--- src/rtl/video_pattern_gen.sv ---
// Test-pattern video source: frame timing (vsync, dvalid) plus ramp/checker/constant data.
// Run/stop control only ever returns to idle on a frame boundary.
module video_pattern_gen #(
  parameter int unsigned DW      = 8,
  parameter int unsigned CH      = 1,
  parameter int unsigned H_TOTAL = 1440,
  parameter int unsigned V_TOTAL = 600,
  parameter int unsigned IW      = 1280,
  parameter int unsigned IH      = 513,
  parameter int unsigned H_VLD_B = 0,
  parameter int unsigned V_VLD_B = 65,
  parameter int unsigned SYNC_B  = 5,
  parameter int unsigned SYNC_E  = 55,
  parameter int unsigned CW      = 11
) (
  input  logic             clk,
  input  logic             reset_l,
  input  logic             en,
  input  logic [1:0]       mode,
  input  logic [DW-1:0]    const_val,
  output logic             test_vsync,
  output logic             test_dvalid,
  output logic [DW*CH-1:0] test_data,
  output logic             frame_start,
  output logic [15:0]      frame_cnt
);

  localparam logic [CW-1:0] HLast   = CW'(H_TOTAL - 1);
  localparam logic [CW-1:0] VLast   = CW'(V_TOTAL - 1);
  localparam logic [CW-1:0] HVld    = CW'(H_VLD_B);
  localparam logic [CW-1:0] VVld    = CW'(V_VLD_B);
  localparam logic [CW-1:0] SyncB   = CW'(SYNC_B);
  localparam logic [CW:0]   IwLen   = (CW+1)'(IW);
  localparam logic [CW:0]   IhLen   = (CW+1)'(IH);
  localparam logic [CW:0]   SyncLen = (CW+1)'(SYNC_E - SYNC_B + 1);

  typedef enum logic [1:0] {StIdle, StRun, StStop} state_e;

  state_e            state_q, state_d;
  logic [CW-1:0]     h_q, h_d, v_q, v_d;
  logic [1:0]        mode_q, mode_eff;
  logic              counting, at_eol, at_eof, frame_first;
  logic              in_x, in_y, in_sync, active;
  logic [CW-1:0]     x, y, sync_rel;
  logic [DW*CH-1:0]  pix;

  always_comb begin
    counting = (state_q != StIdle);
    at_eol   = (h_q == HLast);
    at_eof   = at_eol && (v_q == VLast);
    state_d  = state_q;
    h_d      = h_q;
    v_d      = v_q;
    case (state_q)
      StIdle: if (en) state_d = StRun;
      StRun, StStop: begin
        // A stop request only takes effect once the last clock of the frame is counted.
        if (at_eof && !en) state_d = StIdle;
        else               state_d = en ? StRun : StStop;
        if (at_eol) begin
          h_d = '0;
          v_d = at_eof ? '0 : v_q + 1'b1;
        end else begin
          h_d = h_q + 1'b1;
        end
      end
      default: state_d = StIdle;
    endcase
  end

  // Offsets wrap to large values left of/above the window, so one compare covers both bounds.
  always_comb begin
    x           = h_q - HVld;
    y           = v_q - VVld;
    sync_rel    = v_q - SyncB;
    in_x        = ({1'b0, x} < IwLen);
    in_y        = ({1'b0, y} < IhLen);
    in_sync     = ({1'b0, sync_rel} < SyncLen);
    active      = counting && in_x && in_y;
    frame_first = counting && (h_q == '0) && (v_q == '0);
    mode_eff    = frame_first ? mode : mode_q;
    pix         = '0;
    for (int c = 0; c < int'(CH); c++) begin
      case (mode_eff)
        2'd0:    pix[c*DW +: DW] = DW'(32'(x) + 32'(c));
        2'd1:    pix[c*DW +: DW] = DW'(32'(y) + 32'(c));
        2'd2:    pix[c*DW +: DW] = {DW{x[3] ^ y[3]}};
        default: pix[c*DW +: DW] = const_val;
      endcase
    end
  end

  always_ff @(posedge clk) begin
    if (reset_l) begin
      state_q     <= StIdle;
      h_q         <= '0;
      v_q         <= '0;
      mode_q      <= 2'd0;
      test_vsync  <= 1'b1;
      test_dvalid <= 1'b0;
      test_data   <= '0;
      frame_start <= 1'b0;
      frame_cnt   <= 16'd0;
    end else begin
      state_q     <= state_d;
      h_q         <= h_d;
      v_q         <= v_d;
      test_vsync  <= !(counting && in_sync);
      test_dvalid <= active;
      test_data   <= active ? pix : '0;
      frame_start <= frame_first;
      if (frame_first) begin
        mode_q    <= mode;
        frame_cnt <= frame_cnt + 16'd1;
      end
    end
  end

endmodule

--- config.mk ---
export PLATFORM = asap7
export DESIGN_NAME = video_pattern_gen
export DESIGN_NICKNAME = d
export VERILOG_FILES = /design/src/rtl/video_pattern_gen.sv
export SDC_FILE = /design/constraint.sdc
export NUM_CORES = 1
export LEC_CHECK = 0
export BUFFER_PORTS_ARGS = -buffer_cell BUFx2_ASAP7_75t_R
export CORE_MARGIN = 1
export CORE_UTILIZATION = 45
export CORNER = BC
export DETAILED_ROUTE_END_ITERATION = 8
export GPL_ROUTABILITY_DRIVEN = 0
export HOLD_SLACK_MARGIN = 12.0
export PLACE_DENSITY = 0.75
export SKIP_CTS_REPAIR_TIMING = 1
export SYNTH_ARGS = -nofsm -noshare
export SYNTH_HDL_FRONTEND = slang
export SYNTH_SLANG_ARGS = --single-unit
export TNS_END_PERCENT = 10
--- constraint.sdc ---
# times in ps, capacitances in fF
create_clock -name clk -period 230 [get_ports clk]
set_input_delay 23 -clock clk [delete_from_list [all_inputs] [get_ports clk]]
set_output_delay 23 -clock clk [all_outputs]
set_load 1 [all_outputs]
==> results of run 1 <==
## power groups by stage
| stage | clock, uW | sequential (uW) | combinational [uW] |
|---|---|---|---|
| final | 222 | 356 | 112 |
| after global routing | 235 | 357 | 116 |
| after CTS | 226 | 356 | 107 |
| after detailed placement | 0 | 370 | 107 |
| after global placement | 0 | 369 | 106 |
| after floorplan | 0 | 370 | 83.9 |
## worst max-delay path, stage by stage (launching register included)
cell      delay (ps)
DFFHQNx1          50
OR5x1             33
OR5x1             36
OR4x1             35
OR5x1             37
XNOR2x1           12
AND2x4            15
## metal layers
metal  wire, um  global-route usage [%]
M7            0                       0
M6            0                       0
M5           26                    2.38
M4           66                    1.86
M3          420                    15.5
M2          320                    16.1
## placed cells by master, fill, tap and decap left out, types with 2 or more instances in the layout
master	netlist	final
AND5x1	3	3
OR4x1	7	7
NOR2x1	7	7
OA211x2	5	5
XNOR2x2	17	17
AO221x1	4	4
OR5x1	8	8
OAI21x1	15	15
NAND2x1	13	13
DFFHQNx1	53	53
OA22x2	2	2
AOI211x1	5	5
OAI22x1	3	3
INVx1	44	44
AND3x1	29	28
AO21x1	13	13
XOR2x2	4	4
AND5x2	2	2
BUFx2	9	54
OA21x2	15	15
NAND3x1	2	2
AOI21x1	6	6
BUFx3	7	42
AND2x2	28	28
AND4x1	7	7
OR2x2	3	3
OR3x1	18	18
## layout make-up
class / instances / area [sq um] / area share (%)
multi-input cells: 222 / 24.3 / 46.4
flip-flops and latches: 53 / 15.5 / 29.5
repair buffers: 92 / 7.39 / 14.1
well taps: 72 / 2.10 / 4.00
inverters: 44 / 1.92 / 3.67
clock buffers: 6 / 0.802 / 1.53
clock inverters: 2 / 0.423 / 0.806
## how the worst min path moves through the flow
stage / startpoint / to / slack (ps)
detailed placement: frame_cnt[13]$_SDFFE_PP0P_ / frame_cnt[13]$_SDFFE_PP0P_ / 40
global placement: frame_cnt[13]$_SDFFE_PP0P_ / frame_cnt[13]$_SDFFE_PP0P_ / 39
global route: reset_l / state_q[1]$_SDFFE_PP0P_ / 13
floorplan: reset_l / test_vsync$_SDFF_PP1_ / 32
CTS: en / state_q[0]$_SDFFE_PP0P_ / -2
finish: reset_l / state_q[1]$_SDFFE_PP0P_ / 15
## registers in the layout, indices dropped and copies added, names as in the netlist
| name | flops |
|---|---|
| test_data | 8 |
| v_q | 11 |
| test_dvalid | 1 |
| test_vsync | 1 |
| h_q | 11 |
| frame_cnt | 16 |
| state_q | 2 |
| frame_start | 1 |
| mode_q | 2 |
## metrics by stage
stage               worst slack (ps)  area [sq um]  hold slack [ps]  util (%)  power [uW]
floorplan                      -12.9          43.3             31.6         -         454
global placement                7.81          50.3             39.3      53.0         476
CTS                             1.93          51.5            -1.95      54.3         689
finish                          1.25          52.4             15.2      55.2         690
global route                   -5.47          52.4             12.7      55.2         708
detailed placement              5.17          50.3             39.9      53.0         476
## cells in the mapped netlist
master	n	area [sq um]
OA31x2	1	0.219
OA21x2	15	1.53
AO32x1	1	0.117
OR3x2	1	0.102
AO21x1	13	1.14
XNOR2x2	17	2.73
AOI21x1	6	0.700
OR5x1	8	0.933
OA211x2	5	0.583
OAI22x1	3	0.437
BUFx6f	1	0.146
OAI21x1	15	1.75
BUFx4f	1	0.117
AOI211x1	5	0.875
AND4x1	7	0.714
NOR2x1	7	0.612
DFFHQNx1	53	15.5
NAND2x1	13	1.14
AO221x1	4	0.583
AND2x4	1	0.146
OA22x2	2	0.292
XNOR2x1	1	0.175
AND2x2	28	2.45
AND3x1	29	2.54
XOR2x2	4	0.642
INVx1	44	1.92
AND5x2	2	0.583
OR2x2	3	0.262
OR4x1	7	0.714
AND5x1	3	0.350
NAND3x1	2	0.321
OR3x1	18	1.57
BUFx3	7	0.612
BUFx2	9	0.656
AO22x1	1	0.131
## logic make-up (layout without fill, tap and decap cells)
family | Yosys count | after routing | share of synthesized area [%]
AOI/OAI and AO/OA | 71 | 71 | 19.3
buffers and inverters | 62 | 144 | 7.99
DFF | 53 | 53 | 35.7
and+or+nand+nor | 129 | 129 | 28.8
xor gates and xnor gates | 22 | 22 | 8.19
==> flow_summary.ini, run 1 <==
[route]
wire_per_inst_um = 1.70
wirelength_um = 834
final_antenna_net_count = 0
drt_iter0_markers = 74
drc_errors = 0
viasPerCell = 6.57
vias = 3228
first_pass_iters = 4

[floorplanning]
num_rows = 36
die_h_um = 11.8
die-area_sq_um = 139
die_w_um = 11.8
core_area_sq_um = 95.0
start_util_pct = 45.5
num_io_pins = 40

[global_route]
grtUsageTotal_pct = 7.39
grt_pass1_vias = 3007
grt_pass1_wl_um = 1330
grt_max_degree = 37
grt_overflow = 0

[worst_setup_path]
r2r-start = h_q[7]$_SDFFE_PP0P_
critPathCapture = v_q[10]$_SDFFE_PP0P_
cp.arrival_ps = 265
crit_path_max_fanout = 4
path_class = reg2reg
startpoint_type = register
worstPathRequired_ps = 266
rr_endpoint = v_q[10]$_SDFFE_PP0P_
cp-startpoint = h_q[7]$_SDFFE_PP0P_
ff2ff_path_depth = 6
rrSetupSlack_ps = 1
end_kind = register

[synth]
synth-seq-cells = 53
synth_fp_nets = 350
postSynthCellCount = 337
yosys_warnings = 1
seq_area_frac_synth_pct = 35.7
yosys.cell_types.count = 35
synth_area_per_cell_sq_um = 0.128
syn_area_sq_um = 43.2

[power]
p_switching_uw = 184
swShare_pct = 26.7
clkPwrFrac_pct = 32.2
p_int_uw = 506
power_frac_comb_pct = 16.2
p_per_area_nw_per_um2 = 13200
p_leak_uw = 0.0367
seqPwrFrac_pct = 51.6
ir_worst_vdd_uv = 5170

[sta]
worstMarginPinSlew_ps = 73.5
fin_crit_sh_pct = 99.5
hold_violations = 0
clock.fmax_ghz = 4.37
setup_viol = 0
skew_ps = 5.00
totalNegativeSetupSlack_ps = 0
rsz0062_at_grt = yes
fin_crit_ps = 229
max_slew_margin_pct = 77.0
drv_slew = 0

[finish]
fillers = 510
area_delta_synth_final_pct = 21.3
fin_cells = 491
finish.net_count = 431
drive_gt1_share_pct = 43.0
diodes = 0

[clock_network]
clock_path_buffers = 2
clkLatencyLatePin_ps = 45
tritoncts = done
cts_inserted_buffers = 5
clk_pin_slew_ps = 39
htree_levels = 2
cts.sinks = 53
cts_root_buf = BUFx2

[status]
outcome = completed

[min_path]
whs_path_depth = 5
hold_class = in2reg

[run]
cap_violations = 0

[placed_design]
dp_hpwl_um = 655
io_buffer_count = 39
placed_cells = 471
No activity file was read; power rests on OpenSTA's default activity.
==> run 2, diff against run 1 <==
clock period = 195 ps   (was 230 ps; I/O delays follow)
==> flow_summary.ini, run 2 (synthesis results as in run 1) <==
[sta]
hold_violations = 0
skew_ps = 4.69
max_slew_margin_pct = 85.0
worstMarginPinSlew_ps = 48.1
setup_viol = 31
clock.fmax_ghz = 4.39
fin_crit_ps = 228
drv_slew = 0
hold_ws_ps = 15.2
fin_ws_ps = -32.6
rsz0062_at_grt = yes
fin_crit_sh_pct = 117

[route]
viasPerCell = 6.46
wire_per_inst_um = 1.60
first_pass_iters = 4
vias = 3322
wirelength_um = 821
drc_errors = 0
drt_iter0_markers = 56
final_antenna_net_count = 0

[placed_design]
placed_cells = 488
dp_hpwl_um = 630
placed_area_sq_um = 52.2
io_buffer_count = 39

[finish]
diodes = 0
fin_cells = 514
largest_register_ffs = 16
largest_register = frame_cnt
area_delta_synth_final_pct = 26.9
design_area_sq_um = 54.9
final_common_cell = BUFx3
finish.net_count = 454
mostFrequentLayoutCells = 58 x BUFx3, 57 x BUFx2, 52 x DFFHQNx1
drive_gt1_share_pct = 47.5
fillers = 474
reg.largest.list = frame_cnt x16, h_q x11, v_q x11

[clock_network]
cts_root_buf = BUFx2
htree_levels = 2
cts_inserted_buffers = 5
cts.sinks = 53
clk_pin_slew_ps = 39
clock_path_buffers = 2
clkLatencyLatePin_ps = 45
tritoncts = done

[floorplanning]
die-area_sq_um = 139
core_area_sq_um = 95.0
start_util_pct = 45.5
die_w_um = 11.8
num_io_pins = 40
die_h_um = 11.8
num_rows = 36

[global_route]
grt_max_degree = 37
grtUsageTotal_pct = 7.27
grt_overflow = 0
grt_pass1_wl_um = 1350
grt_pass1_vias = 3102

[worst_setup_path]
cp.arrival_ps = 265
end_kind = register
crit_path_max_fanout = 9
worstPathRequired_ps = 232
startpoint_type = register
path_class = reg2reg

[power]
ir_worst_vdd_uv = 4280
p_leak_uw = 0.0404
power_uw = 831
p_per_area_nw_per_um2 = 15100

[min_path]
hold_class = in2reg

[status]
violations = negative setup slack
outcome = finished, violations left

[run]
cap_violations = 0
## run 2: worst max-delay path: stages (launching register included)
cell and delay [ps]:
DFFHQNx1 48, BUFx3 17, AND4x1 24, AND4x2 29, NAND3x1 13, BUFx6f 19
OR5x1 34, XNOR2x2 21, AND2x2 14
## run 2: cell type report
class / count / area, sq um / share of cell area (%)
clock inverters: 2 / 0.233 / 0.425
well taps: 72 / 2.10 / 3.83
repair buffers: 115 / 9.59 / 17.5
flip-flops and latches: 53 / 15.5 / 28.2
multi-input cells: 222 / 24.8 / 45.1
clock buffers: 6 / 0.802 / 1.46
inverters: 44 / 1.92 / 3.51
## run 2: worst paths after layout
path,startpoint,endpoint,slack (ps),depth (start not counted)
setup / recovery,h_q[7]$_SDFFE_PP0P_,frame_cnt[7]$_SDFFE_PP0P_,-33,8
hold / removal,const_val[1],test_data[1]$_SDFF_PP0_,15,4
setup reg to reg,h_q[7]$_SDFFE_PP0P_,frame_cnt[7]$_SDFFE_PP0P_,-33,8
hold reg to reg,frame_cnt[13]$_SDFFE_PP0P_,frame_cnt[13]$_SDFFE_PP0P_,42,1
## run 2: power by group
part           internal (uW)  switching (uW)
combinational           76.3            68.6
clock                    115             151
sequential               416            3.88
total                    608             223
## run 2: stage by stage
| stage | util [%] | setup TNS (ps) | setup WS, ps |
|---|---|---|---|
| 2_1_floorplan | - | -766 | -47.9 |
| 3_3_place_gp | 54.9 | -646 | -33.3 |
| 3_5_place_dp | 54.9 | -687 | -34.4 |
| 4_1_cts | 56.0 | -737 | -37.1 |
| 5_1_grt | 57.8 | -784 | -38.4 |
| 6_report | 57.8 | -632 | -32.6 |
## run 2: per-layer routing
metal  wire length, um  global-route usage [%]  part of all wire, %  up-vias
M3                 403                    14.8                   49      145
M4                  59                    1.74                  7.2       26
M6                   0                       0                    0        0
M5                  24                    2.17                  2.9        0
M1                   -                       -                    -     1369
M2                 333                    16.7                   41     1782
M7                   0                       0                    0        -
==> run 3, diff against run 2 <==
GPL_TIMING_DRIVEN = 0   (was not set)
TNS_END_PERCENT = 20   (was 10)
==> flow_summary.ini, run 3 (synthesis results as in run 1) <==
[status]
outcome = finished, violations left
violations = negative setup slack

[sta]
totalNegativeSetupSlack_ps = -1114
fin_ws_ps = -56.3
worstMarginPinSlew_ps = 52.7
skew_ps = 5.55
drv_slew = 0
setup_viol = 36
rsz0062_at_grt = yes
max_slew_margin_pct = 83.5
fin_crit_sh_pct = 129
fin_crit_ps = 251
hold_violations = 0
clock.fmax_ghz = 3.98

[power]
p_per_area_nw_per_um2 = 16100
ir_worst_vdd_uv = 6940
p_leak_uw = 0.0364

[finish]
finish.net_count = 425
reg.largest.list = frame_cnt x16, h_q x11, v_q x11
diodes = 0
largest_register = frame_cnt
fillers = 502
drive_gt1_share_pct = 45.0
register_area_sq_um = 15.5
final_common_cell = BUFx2
multi_input_area_sq_um = 24.6
mostFrequentLayoutCells = 63 x BUFx2, 48 x DFFHQNx1, 44 x INVx1
area_delta_synth_final_pct = 20.8
largest_register_ffs = 16

[route]
wirelength_um = 814
final_antenna_net_count = 0
vias = 3130
first_pass_iters = 3
wire_per_inst_um = 1.68
viasPerCell = 6.45
drc_errors = 0
drt_iter0_markers = 104

[run]
cap_violations = 0

[worst_setup_path]
critPathTopFamily = simple AND/OR/NAND/NOR gates
critPathCapture = v_q[10]$_SDFFE_PP0P_
path_class = reg2reg
crit_path_max_fanout = 6
r2r-start = h_q[1]$_SDFFE_PP0P_
cp-startpoint = h_q[1]$_SDFFE_PP0P_
ff2ff_path_depth = 7
end_kind = register
rr_endpoint = v_q[10]$_SDFFE_PP0P_
path_buf_inv = 1
cp_common_cell = OR5x1
crit_cells = 7
slowest_delay_ps = 55
crit_chain = OR5x1 -> OR5x1 -> BUFx3 -> OR4x1 -> OR5x1 -> XNOR2x1 -> AND2x4
crit_path_top_delay_cell = DFFHQNx2
startpoint_type = register
worstPathRequired_ps = 231
rrSetupSlack_ps = -56
cp.arrival_ps = 288

[clock_network]
cts_inserted_buffers = 5
htree_levels = 2
tritoncts = done
clkLatencyLatePin_ps = 45
clk_pin_slew_ps = 39
cts_root_buf = BUFx2
cts.sinks = 53
clock_path_buffers = 2

[floorplanning]
die_w_um = 11.8
start_util_pct = 45.5
die-area_sq_um = 139
die_h_um = 11.8
num_rows = 36
num_io_pins = 40
core_area_sq_um = 95.0

[global_route]
grt_overflow = 0
grt_max_degree = 18
grt_pass1_vias = 2797
grt_pass1_wl_um = 1290
grtUsageTotal_pct = 7.17

[placed_design]
io_buffer_count = 38
post-place-ws_ps = -56.9
dp_hpwl_um = 622

[min_path]
hold_class = in2reg
min_from = mode[0]
==> run 3: changes by cell type in the layout (fill, tap and decap cells not counted), sizes merged <==
| cell | change |
|---|---|
| INV | -1 |
| BUF | -28 |
==> run 3: tightest hold or removal path: stages <==
cell and delay, ps:
BUFx2 17, AO21x1 22, AND2x2 16
==> run 3: worst min path at each step <==
stage	endpoint	slack, ps	cells after the start
floorplan	test_vsync$_SDFF_PP1_	28	1
detailed placement	frame_cnt[13]$_SDFFE_PP0P_	40	1
global placement	frame_cnt[13]$_SDFFE_PP0P_	39	1
CTS	state_q[0]$_SDFFE_PP0P_	-6	2
finish	mode_q[0]$_SDFF_PP0_	15	3
global route	test_data[1]$_SDFF_PP0_	13	4
==> run 3: final cells by class <==
type	instances	share of cell area, %
multi-input combinational	222	47.1
clock buffer	7	1.98
sequential	53	29.7
buffer	18	3.18
clock inverter	1	0.223
timing repair buffer	68	10.1
inverter	44	3.68
tap	72	4.02
==> run 3: report_power, final <==
group | switching (uW) | internal [uW] | leakage, uW | total (uW)
clock network | 144 | 145 | 0.00100 | 289
logic | 65.8 | 65.9 | 0.0264 | 132
registers | 5.93 | 416 | 0.00891 | 422
==> run 3: stage by stage <==
step / utilization [%] / power (uW) / area, sq um / hold WS (ps) / cells
floorplan: - / 537 / 43.5 / 28.1 / 337
global placement: 50.9 / 556 / 48.4 / 39.1 / 447
detailed placement: 50.9 / 556 / 48.4 / 39.9 / 447
CTS: 52.1 / 832 / 49.5 / -5.58 / 455
global route: 55.0 / 862 / 52.2 / 13.4 / 485
finish: 55.0 / 842 / 52.2 / 15.4 / 485
==> run 3: metal layers <==
metal  track usage (%)  vias to the layer above  wire [um]
M1                   -                     1312          -
M7                   0                        -          0
M6                   0                        0          0
M5                2.44                        0         25
M2                16.1                     1637        313
M3                14.4                      157        403
M4                1.95                       24         72
